### src/rtl/rs485_pkg.sv
// rs485_pkg: shared FSM state type, parity codes and character-length helper for the RS-485 frame transmitter.
package rs485_pkg;

    typedef enum logic [2:0] {
        IDLE,
        DIRON,
        SEND,
        DIROFF,
        WAITLOW
    } state_t;

    localparam int PAR_NONE = 0;
    localparam int PAR_EVEN = 1;
    localparam int PAR_ODD  = 2;

    // Bit slots per character: start + 8 data + optional parity + stops + idle gap.
    function automatic int char_bits(int parity, int stop_bits, int gap_bits);
        return 10 + (parity != PAR_NONE ? 1 : 0) + stop_bits - 1 + gap_bits;
    endfunction

endpackage

### src/rtl/baud_tick_gen.sv
// baud_tick_gen: bit-period divider; tick is high on the last clk of every bit period.
//  clk   in  system clock
//  reset in  synchronous reset, active-low
//  clr   in  hold the divider at the start of a bit period
//  tick  out last cycle of the current bit period
module baud_tick_gen #(
    parameter int CLKS_PER_BIT = 1
) (
    input  logic clk,
    input  logic reset,
    input  logic clr,
    output logic tick
);

    logic [7:0] r_cnt;

    assign tick = r_cnt == 8'(CLKS_PER_BIT - 1);

    always_ff @(posedge clk) begin
        if (!reset || clr)
            r_cnt <= 8'd0;
        else
            r_cnt <= tick ? 8'd0 : r_cnt + 8'd1;
    end

endmodule

### src/rtl/rs485_frame_tx.sv
// rs485_frame_tx: RS-485 frame transmitter with guarded direction control, reading bytes from a sync frame buffer.
//  clk    in  system clock
//  reset  in  synchronous reset, active-low
//  RQ     in  transfer request level, asynchronous
//  data   in  frame buffer byte at addr, one cycle read latency
//  addr   out frame buffer byte index
//  tx     out UART serial data, LSB first, idle high
//  dirTX  out transceiver driver enable
//  dirRX  out transceiver receiver direction control
//  busy   out frame in progress (DIRON, SEND, DIROFF)
//  done   out one-cycle pulse on entry to WAITLOW
module rs485_frame_tx
    import rs485_pkg::*;
#(
    parameter int NBYTES       = 18,
    parameter int CLKS_PER_BIT = 1,
    parameter int PARITY       = 0,
    parameter int STOP_BITS    = 1,
    parameter int GAP_BITS     = 1,
    parameter int GUARD        = 15
) (
    input  logic       clk,
    input  logic       reset,
    input  logic       RQ,
    input  logic [7:0] data,
    output logic [4:0] addr,
    output logic       tx,
    output logic       dirTX,
    output logic       dirRX,
    output logic       busy,
    output logic       done
);

    localparam logic [7:0] G1       = 8'(GUARD);
    localparam logic [7:0] G2       = 8'(2 * GUARD);
    localparam logic [7:0] G3       = 8'(3 * GUARD);
    localparam logic [3:0] LAST     = 4'(char_bits(PARITY, STOP_BITS, GAP_BITS) - 1);
    localparam logic [3:0] STOP0    = (PARITY != PAR_NONE) ? 4'd10 : 4'd9;
    localparam logic [4:0] ADDR_MAX = 5'(NBYTES - 1);

    state_t     r_state, w_next;
    logic [1:0] r_sync;
    logic [7:0] r_g, r_shift;
    logic [3:0] r_idx;
    logic [4:0] r_addr;
    logic       r_par, r_load, r_done;
    logic       w_rq_s, w_tick, w_byte_end, w_start;

    assign w_rq_s = r_sync[1];
    assign addr   = r_addr;
    assign done   = r_done;

    baud_tick_gen #(.CLKS_PER_BIT(CLKS_PER_BIT)) u_baud (
        .clk  (clk),
        .reset(reset),
        .clr  (r_state != SEND),
        .tick (w_tick)
    );

    always_ff @(posedge clk)
        r_sync <= {r_sync[0], RQ};

    always_ff @(posedge clk) begin
        if (!reset)
            r_state <= IDLE;
        else
            r_state <= w_next;
    end

    always_comb begin
        w_next     = r_state;
        w_byte_end = r_state == SEND && w_tick && r_idx == LAST;
        unique case (r_state)
            IDLE:    if (w_rq_s) w_next = DIRON;
            DIRON:   if (r_g == G3 - 8'd1) w_next = SEND;
            // addr has already wrapped to 0 when the final byte ends
            SEND:    if (w_byte_end && r_addr == 5'd0) w_next = DIROFF;
            DIROFF:  if (r_g == G2 - 8'd1) w_next = WAITLOW;
            WAITLOW: if (!w_rq_s) w_next = IDLE;
            default: w_next = IDLE;
        endcase
        w_start = w_next == SEND && (r_state != SEND || w_byte_end);
        busy    = r_state == DIRON || r_state == SEND || r_state == DIROFF;
        dirRX   = (r_state == DIRON && r_g >= G1) || r_state == SEND || r_state == DIROFF;
        dirTX   = (r_state == DIRON && r_g >= G2) || r_state == SEND || (r_state == DIROFF && r_g < G1);
        tx      = r_state != SEND ? 1'b1 :
                  r_idx == 4'd0 ? 1'b0 :
                  r_idx <= 4'd8 ? r_shift[0] :
                  (r_idx == 4'd9 && PARITY != PAR_NONE) ? r_par : 1'b1;
    end

    always_ff @(posedge clk) begin
        if (!reset) begin
            r_g     <= 8'd0;
            r_idx   <= 4'd0;
            r_addr  <= 5'd0;
            r_shift <= 8'd0;
            r_par   <= 1'b0;
            r_load  <= 1'b0;
            r_done  <= 1'b0;
        end else begin
            // r_load marks the first cycle of each start bit
            r_load <= w_start;
            r_done <= r_state == DIROFF && w_next == WAITLOW;
            r_g    <= (r_state == IDLE || (r_state == SEND && w_next == DIROFF)) ? 8'd0 :
                      (r_state == DIRON || r_state == DIROFF) ? r_g + 8'd1 : r_g;
            if (r_load) begin
                r_shift <= data;
                r_par   <= PARITY == PAR_ODD ? ~^data : ^data;
            end else if (r_state == SEND && w_tick && r_idx >= 4'd1 && r_idx <= 4'd8)
                r_shift <= r_shift >> 1;
            if (r_state == SEND && w_tick)
                r_idx <= r_idx == LAST ? 4'd0 : r_idx + 4'd1;
            if (r_state == SEND && w_tick && r_idx == STOP0 - 4'd1)
                r_addr <= r_addr == ADDR_MAX ? 5'd0 : r_addr + 5'd1;
        end
    end

endmodule

### config.mk
export PLATFORM = ihp-sg13g2
export DESIGN_NAME = rs485_frame_tx
export DESIGN_NICKNAME = d
export VERILOG_FILES = /design/src/rtl/rs485_pkg.sv /design/src/rtl/baud_tick_gen.sv /design/src/rtl/rs485_frame_tx.sv
export SDC_FILE = /design/constraint.sdc
export NUM_CORES = 1
export LEC_CHECK = 0
export BUFFER_PORTS_ARGS = -buffer_cell sg13g2_buf_4
export CORE_UTILIZATION = 48
export DETAILED_ROUTE_END_ITERATION = 10
export HOLD_SLACK_MARGIN = 0.03
export PLACE_DENSITY = 0.65
export SYNTH_ARGS = -nofsm -noshare
export SYNTH_HDL_FRONTEND = slang
export SYNTH_SLANG_ARGS = --single-unit
### constraint.sdc
create_clock -name clk -period 1.3 [get_ports clk]
set_input_delay 0.065 -clock clk [delete_from_list [all_inputs] [get_ports clk]]
set_output_delay 0.065 -clock clk [all_outputs]
set_load 0.05 [all_outputs]
### ihp-sg13g2_excerpts/config.mk
# Some lines of ihp-sg13g2/config.mk
# A value set with ?= is a default, which the design's own settings replace.
export DONT_USE_CELLS += \
sg13g2_lgcp_1 \
sg13g2_sighold \
sg13g2_slgcp_1 \
sg13g2_dfrbp_2
export CORE_MARGIN ?= 17.5
export PLACE_DENSITY ?= 0.65
export MIN_ROUTING_LAYER    ?= Metal2
export MAX_ROUTING_LAYER    ?= Metal5
### ihp-sg13g2_excerpts/tech.lef
# Some lines of ihp-sg13g2/lef/sg13g2_tech.lef
LAYER Metal2
  TYPE ROUTING ;
  DIRECTION VERTICAL ;
  PITCH 0.48 ;
  WIDTH 0.20 ;
END Metal2
LAYER Metal3
  TYPE ROUTING ;
  DIRECTION HORIZONTAL ;
  PITCH 0.42 ;
  WIDTH 0.20 ;
END Metal3
LAYER Metal4
  TYPE ROUTING ;
  DIRECTION VERTICAL ;
  PITCH 0.48 ;
  WIDTH 0.20 ;
END Metal4
LAYER Metal5
  TYPE ROUTING ;
  DIRECTION HORIZONTAL ;
  PITCH 0.42 ;
  WIDTH 0.20 ;
END Metal5
# Some lines of ihp-sg13g2/lef/sg13g2_stdcell.lef
SITE CoreSite
  CLASS CORE ;
  SIZE 0.48 BY 3.78 ;
END CoreSite
### ihp-sg13g2_excerpts/setRC.tcl
# Some lines of ihp-sg13g2/setRC.tcl
# Resistance in kohm and capacitance in pF, per um of wire. Final timing uses extracted values instead.
set_layer_rc -layer Metal2 -resistance 2.53519E-03 -capacitance 1.69121E-04
set_layer_rc -layer Metal3 -resistance 1.54329E-03 -capacitance 1.82832E-04
set_layer_rc -layer Metal4 -resistance 6.31424E-04 -capacitance 1.66454E-04
set_layer_rc -layer Metal5 -resistance 6.84051E-04 -capacitance 8.57431E-05
set_wire_rc -signal -resistance 2.07259E-03 -capacitance 1.73072E-04
set_wire_rc -clock -resistance 2.48603E-03 -capacitance 1.44812E-04
### ihp-sg13g2_excerpts/cells.lib
/* Parts of the Liberty data used for synthesis and timing (excerpt, values as in the source).
   Cells: for some kinds of gate, the type with the most total area after synthesis. Some cells of
   the worst setup path after layout are included. Delay tables are given for some arcs of that
   path, cut to the rows and columns near its slews and loads. Of an arc's conditions, only those
   that set its delay on the path are kept. The other tables are samples, cut to their first index
   points. Everything else is left out. */
/* ihp-sg13g2/lib/sg13g2_stdcell_typ_1p20V_25C.lib */
library (sg13g2_stdcell_typ_1p20V_25C) {
  delay_model : table_lookup;
  capacitive_load_unit (1,pf);
  leakage_power_unit : "1pW";
  time_unit : "1ns";
  voltage_unit : "1V";
  input_threshold_pct_fall : 50;
  input_threshold_pct_rise : 50;
  nom_temperature : 25;
  nom_voltage : 1.2;
  output_threshold_pct_fall : 50;
  output_threshold_pct_rise : 50;
  slew_lower_threshold_pct_fall : 20;
  slew_lower_threshold_pct_rise : 20;
  slew_upper_threshold_pct_fall : 80;
  slew_upper_threshold_pct_rise : 80;
  operating_conditions (sg13g2_stdcell_typ_1p20V_25C) {
    process : 1;
    temperature : 25;
    voltage : 1.2;
  }
  lu_table_template (TIMING_DELAY_7x7ds1) {
    variable_1 : input_net_transition;
    variable_2 : total_output_net_capacitance;
  }
  power_lut_template (passive_POWER_7x1ds1) {
    variable_1 : input_transition_time;
  }
  cell (sg13g2_a21oi_1) {
    area : 9.072;
    cell_leakage_power : 114.477;
    pin (Y) {
      direction : "output";
      function : "!((A1*A2)+B1)";
    }
    pin (A1) {
      direction : "input";
      capacitance : 0.00301392;
    }
    pin (A2) {
      direction : "input";
      capacitance : 0.00304949;
    }
    pin (B1) {
      direction : "input";
      capacitance : 0.00287829;
    }
  }
  cell (sg13g2_and4_2) {
    area : 16.3296;
    pin (X) {
      direction : "output";
      function : "(A*B*C*D)";
      timing () {
        related_pin : "D";
        timing_sense : positive_unate;
        timing_type : combinational;
        cell_rise (TIMING_DELAY_7x7ds1) {
          index_1 ("0.0966, 0.174, 0.3294");
          index_2 ("0.001, 0.0468, 0.078");
          values ( \
            "0.1966, 0.295924, 0.343739", \
            "0.218312, 0.318436, 0.366087", \
            "0.252832, 0.35552, 0.403629" \
          );
        }
      }
    }
    pin (A) {
      direction : "input";
      capacitance : 0.00237367;
    }
    pin (B) {
      direction : "input";
      capacitance : 0.00249258;
    }
    pin (C) {
      direction : "input";
      capacitance : 0.00249039;
    }
    pin (D) {
      direction : "input";
      capacitance : 0.0024971;
    }
  }
  cell (sg13g2_dfrbpq_1) {
    area : 48.9888;
    cell_leakage_power : 510.516;
    pin (Q) {
      direction : "output";
      function : "IQ";
      timing () {
        related_pin : "CLK";
        timing_sense : non_unate;
        timing_type : rising_edge;
        cell_fall (TIMING_DELAY_7x7ds1) {
          index_1 ("0.0186, 0.0966");
          index_2 ("0.001, 0.0234");
          values ( \
            "0.154285, 0.209118", \
            "0.191894, 0.246853" \
          );
        }
      }
    }
    pin (CLK) {
      direction : "input";
      capacitance : 0.00276968;
      internal_power () {
        rise_power (passive_POWER_7x1ds1) {
          index_1 ("0.0186, 0.0966, 0.174");
          values ( \
            "0.0110468, 0.0106605, 0.0106869" \
          );
        }
      }
    }
    pin (D) {
      direction : "input";
      capacitance : 0.00141962;
    }
    pin (RESET_B) {
      direction : "input";
      capacitance : 0.00508666;
    }
    ff (IQ,IQN) {
      clear : "RESET_B'";
      clocked_on : "CLK";
      next_state : "D";
    }
  }
  cell (sg13g2_nor2_1) {
    area : 7.2576;
    cell_leakage_power : 82.9235;
    pin (Y) {
      direction : "output";
      function : "!(A+B)";
      timing () {
        related_pin : "B";
        timing_sense : negative_unate;
        timing_type : combinational;
        cell_rise (TIMING_DELAY_7x7ds1) {
          index_1 ("0.0186, 0.0966");
          index_2 ("0.001, 0.0234");
          values ( \
            "0.0354437, 0.167884", \
            "0.0583183, 0.203188" \
          );
        }
      }
    }
    pin (A) {
      direction : "input";
      capacitance : 0.00304068;
    }
    pin (B) {
      direction : "input";
      capacitance : 0.00291906;
    }
  }
  cell (sg13g2_xor2_1) {
    area : 14.5152;
    pin (X) {
      direction : "output";
      function : "(A^B)";
      timing () {
        related_pin : "B";
        timing_sense : positive_unate;
        timing_type : combinational;
        when : "!A";
        cell_fall (TIMING_DELAY_7x7ds1) {
          index_1 ("0.0966, 0.174");
          index_2 ("0.001, 0.0234");
          values ( \
            "0.112178, 0.174534", \
            "0.133433, 0.197358" \
          );
        }
      }
    }
    pin (A) {
      direction : "input";
      capacitance : 0.00574527;
    }
    pin (B) {
      direction : "input";
      capacitance : 0.00513561;
    }
  }
}
# == Word-level counts from Yosys, hierarchy flattened ==
# Index checks and enable logic that the tools add are counted.
# totals
ff_bits,40
output_inout_bits,10
word_cells,75
input_bits,11
# op_classes
n_lt_le_gt_ge,5
reduce_logical,30
addsub,4
eq_ne,13
bitwise,1
n_mux,13
# op_table
cell,n
"adder 8 x 1 -> 8 bit, second input constant",2
2-to-1 mux 8 bit,2
2-to-1 mux 3 bit,5
one-hot mux 3 bit (5 select lines),1
"== test 3 x 2 -> 1 bit, second input constant",4
logical AND 1 bit,12
logical OR 1 bit,10
"== test 4 bit, second input constant",2
"== test 8 x 5 -> 1 bit, second input constant",1
"== test 8 x 6 -> 1 bit, second input constant",1
">= comparator 8 x 4 -> 1 bit, second input constant",1
">= comparator 8 x 5 -> 1 bit, second input constant",1
logical NOT 8 bit,1
"less-than comparator 8 x 4 -> 1 bit, second input constant",1
"== test 3 bit, second input constant",2
"adder 5 x 1 -> 5 bit, second input constant",1
"== test 5 bit, second input constant",1
logical NOT 5 bit,1
2-to-1 mux 5 bit,1
"adder 4 x 1 -> 4 bit, second input constant",1
">= comparator 4 x 1 -> 1 bit, second input constant",1
"less-or-equal comparator 4 bit, second input constant",1
logical NOT 4 bit,1
2-to-1 mux 4 bit,1
other kinds (8),11

# == Logic depth before layout (Yosys ltp) ==
# logic_depth
depth_word,10
mapped_depth,8
depth_no_buf,5

# == Hierarchy ==
# A second synthesis with hierarchy kept.
# hier_totals
hier_cells,259
area_unflattened_um2,4073.2
# by_module_without_submodules
module,n_inst,seq_area_each_um2,area_each_um2,cells_each
rs485_frame_tx,1,1567.6,3371.0,220
baud_tick_gen,1,391.9,702.2,39

# == Least setup slack after synthesis ==
# No wires, ideal clock.
# synth_timing
path_type,register -> register
start,register u_baud.r_cnt[2]
end,"register r_addr[1], in the netlist addr[1]"
arrival_ns,0.948
period_less_slack_ns,1.065
setup_time_ns,0.117
stages_incl_launch_ff,7
n_path_buf,1
required_time_ns,1.183
setup_slack_ns,0.235
cell_sequence,dfrbpq_1 > nor4_2 > and4_1 > buf_8 > and2_1 > mux2_1 > and2_1
# synth_via
elab_chain_len,3
# synth_lines
item,line_no,rtl
from (decl),baud_tick_gen.sv:15,logic [7:0] r_cnt;
from (signal assigned),baud_tick_gen.sv:23,r_cnt <= tick ? 8'd0 : r_cnt + 8'd1;
logical NOT 8 bit,baud_tick_gen.sv:17,assign tick = r_cnt == 8'(CLKS_PER_BIT - 1);
logical AND 1 bit (2 in series),rs485_frame_tx.sv:114,if (r_state == SEND && w_tick && r_idx == STOP0 - 4'd1)
to (signal assigned),rs485_frame_tx.sv:115,r_addr <= r_addr == ADDR_MAX ? 5'd0 : r_addr + 5'd1;
to (decl),rs485_frame_tx.sv:45,logic [4:0] r_addr;
# Every way passes these cells.
# A chain may end at the register's enable or synchronous reset.

# == Worst setup path after layout ==
# layout_timing
start,register u_baud.r_cnt[2]
end,"register r_addr[3], in the netlist addr[3]"
# The elaborated chain is that of the path after synthesis.

# == Use of the excerpt's cells after synthesis ==
# synth_cell_usage
lib_cell,n,area_um2
dfrbpq_1,40,1959.6
nor2_1,32,232.2
a21oi_1,18,163.3
xor2_1,10,145.2
types not in the excerpt (29),133,1355.2
total,233,3855.4

# == Worst setup path after layout, arc by arc ==
# Loads are pin plus wire capacitance. Wire resistance can move a delay away from a plain table lookup.
# layout_path_start
path_type,register -> register
launch_clk_at_ns,0.2262
# layout_path_arcs
lib_cell,arc,edges,wire_delay_in_ns,in_slew_ns,fanout,output_load_pF,cell_delay_ns
dfrbpq_1,CLK->Q,rise->fall,0.0000,0.0391,4,0.0191,0.2083
nor4_2,A->Y,fall->rise,0.0001,0.0662,2,0.0068,0.1616
and4_2,D->X,rise->rise,0.0000,0.1200,6,0.0310,0.2679
buf_1,A->X,rise->rise,0.0008,0.0974,3,0.0120,0.1159
nand4_1,C->Y,rise->fall,0.0001,0.0588,1,0.0062,0.1344
xor2_1,B->X,fall->fall,0.0000,0.1138,1,0.0034,0.1237
nor2_1,B->Y,fall->rise,0.0000,0.0570,1,0.0019,0.0525
# layout_capture
arrival_ns,1.2917
required_time_ns,1.4066
setup_slack_ns,0.1149

==> impl_metrics.py <==
metrics = {
    "global_routing": {
        "grt_pass1_vias": 1705,
        "gr-total-overflow": 0,
        "grt_first_pass_wirelength_mm": 9.52,
        "track_usage_pct": 5.55,
        "grt_max_degree": 9,
        "antenna_found_initial": 0,
    },
    "placement": {
        "io_buffers": 20,
        "place.gp.congestion": 0.448,
        "post-dp-hpwl_mm": 4.19,
        "place_area_um2": 4370,
    },
    "logic_synthesis": {
        "yosysMostFrequentCell": "dfrbpq_1",
        "synth.area.mux_share_pct": 0.471,
        "synth_comb_area_leader": "simple AND/OR/NAND/NOR gates",
        "yosys_most_used_dff": "dfrbpq_1",
        "yosys_warnings": 1,
        "syn-cell-area_um2": 3860,
        "synth-compound-area-share_pct": 10.3,
        "synth_common_cells": "dfrbpq_1, nor2_1, nand2_1",
        "ys_top_cells_by_area": "dfrbpq_1, nor2_1, a21oi_1",
        "postSynthCellCount": 233,
        "yosys.area_share.simple_pct": 26.0,
        "synth_largest_area_cell": "dfrbpq_1",
        "synth_top_area_share_pct": 50.8,
        "yosysSeqAreaShare_pct": 50.8,
        "ys_types": 33,
        "synth_seq_cells": 40,
        "synth_area_per_cell_um2": 16.5,
        "synthXorXnorAreaFrac_pct": 7.15,
    },
    "sta": {
        "final.min_clock_period_ps": 1190,
        "hold_viol": 0,
        "setup_viol": 0,
        "skew_ps": 7.78,
        "drv_fanout": 0,
        "relSlewSlack_pct": 90.6,
        "worstMarginPinSlew_ps": 236,
        "fin_crit_sh_pct": 91.2,
        "maxClockFrequency_ghz": 0.844,
        "slew_viol_final": 0,
    },
    "final_layout": {
        "final_area_um2": 4620,
        "syn_to_final_growth_pct": 19.8,
        "n_antenna_cell": 0,
        "fin_nets": 325,
        "layout-drive-gt1-share_pct": 11.9,
        "fin_util_pct": 59.5,
    },
    "job": {
        "maxCapViolCount": 0,
    },
    "critical_path": {
        "worstSetupEndpointType": "flip-flop",
        "required_ps": 1410,
        "startpoint_type": "flip-flop",
        "crit_arrival_ps": 1290,
        "worstPathMaxFanout": 6,
        "worstSetupPathType": "reg2reg",
    },
    "clock_network": {
        "cts_tree": "built",
        "root_buffer": "buf_4",
        "cts_made_buffers": 9,
        "insertion_delay_ps": 230,
        "cts_max_path_buffers": 2,
        "cts.clk_slew.worst_paths_ps": 40,
        "cts.sinks": 40,
        "htree_levels": 3,
    },
    "run_status": {
        "status": "finished clean",
    },
    "die": {
        "die_x_um": 125,
        "io_pins": 21,
        "die_area_um2": 15500,
        "rows": 23,
        "fp.dieH_um": 125,
        "core_area_um2": 7760,
        "start_util_pct": 49.7,
        "n_tap_cell": 0,
    },
    "power_and_ir_drop": {
        "ir_worst_vdd_v": 0.00630,
        "powerDensity_nw_per_um2": 491,
        "total_power_uw": 2270,
        "power_leakage_uw": 0.215,
    },
    "drt": {
        "via_count": 1656,
        "wl_mm": 5.68,
        "ant_nets": 0,
        "drt_first_iter_violations": 85,
        "vias_per_cell": 5.31,
        "routedWlPerCell_um": 18.2,
        "drtPass1Iterations": 4,
        "drc": 0,
    },
    "worst_hold_path": {
        "holdCritPathClass": "in2reg",
    },
}
final timing paths:
check / slack [ps] / cells past startpoint / end / start
setup / recovery: 110 / 6 / addr[3]$_SDFFE_PN0P_ / u_baud.r_cnt[2]$_SDFF_PP0_
hold / removal: 40 / 3 / r_shift[7]$_SDFFE_PN0P_ / data[7]
setup reg to reg: 110 / 6 / addr[3]$_SDFFE_PN0P_ / u_baud.r_cnt[2]$_SDFF_PP0_
hold reg to reg: 200 / 0 / r_sync[1]$_DFF_P_ / r_sync[0]$_DFF_P_
logic make-up (layout without fill, tap and decap cells):
kind of cell | after synthesis | after routing
compound gates | 42 | 42
xor+xnor | 19 | 19
buf+inv | 17 | 57
flops | 40 | 40
mux | 1 | 1
other cells | 1 | 40
simple gates | 113 | 113
metal layers:
metal / routed length, µm / global-route usage (%) / vias to the layer above
Metal1: - / - / 948
Metal2: 3160 / 14.9 / 683
Metal4: 158 / 0 / 0
Metal5: 0 / 0 / -
Metal3: 2360 / 8.20 / 25
registers in the layout, summed over array words and instances, names as in the netlist:
register,count
addr,5
done,1
r_g,8
r_idx,4
r_load,1
r_shift,8
r_state,3
r_sync,2
u_baud.r_cnt,8
metrics by stage:
stage	setup slack, ps	hold WS, ps	instances	setup TNS, ps
2_1_floorplan	235	97.2	272	0
3_3_place_gp	115	157	296	0
3_5_place_dp	89.0	157	296	0
4_1_cts	78.2	30.5	310	0
5_1_grt	-8.68	32.9	312	-22.8
6_report	115	39.3	312	0
timing repair:
item                                   in CTS  in global routing
hold buffers                                5                  1
setup buffers                               0                  1
resized for setup                           0                  2
setup endpoints to repair                   0                 13
endpoints found under the hold margin       7                  1
cell type report:
type	instances	area (µm²)
sequential	40	1960
clock buffer	9	131
inverter	8	43.5
tie	40	290
timing repair buffer	40	492
fill	429	3140
multi-input combinational	175	1700
power by group:
group          switching, µW  total, µW  internal, µW
logic                   42.3       78.6          36.2
registers               3.80       1670          1670
clock network            266        519           253
total                    312       2270          1960
critical path, stage by stage (launching register included):
cell	delay, ps
dfrbpq_1	210
nor4_2	160
and4_2	270
buf_1	120
nand4_1	130
xor2_1	120
nor2_1	50
placed cells by master (no fill, tap or decap), types with 3 or more instances in the layout:
master	n
a21oi_1	18
a22oi_1	4
and2_1	7
buf_1	13
buf_4	29
dfrbpq_1	40
dlygate4sd3_1	6
inv_1	8
nand2_1	20
nand2b_1	5
nand3_1	13
nor2_1	32
nor2b_1	5
nor3_1	13
o21ai_1	18
or2_1	3
tiehi	40
xnor2_1	9
xor2_1	10
(Power assumes the default switching activity.)
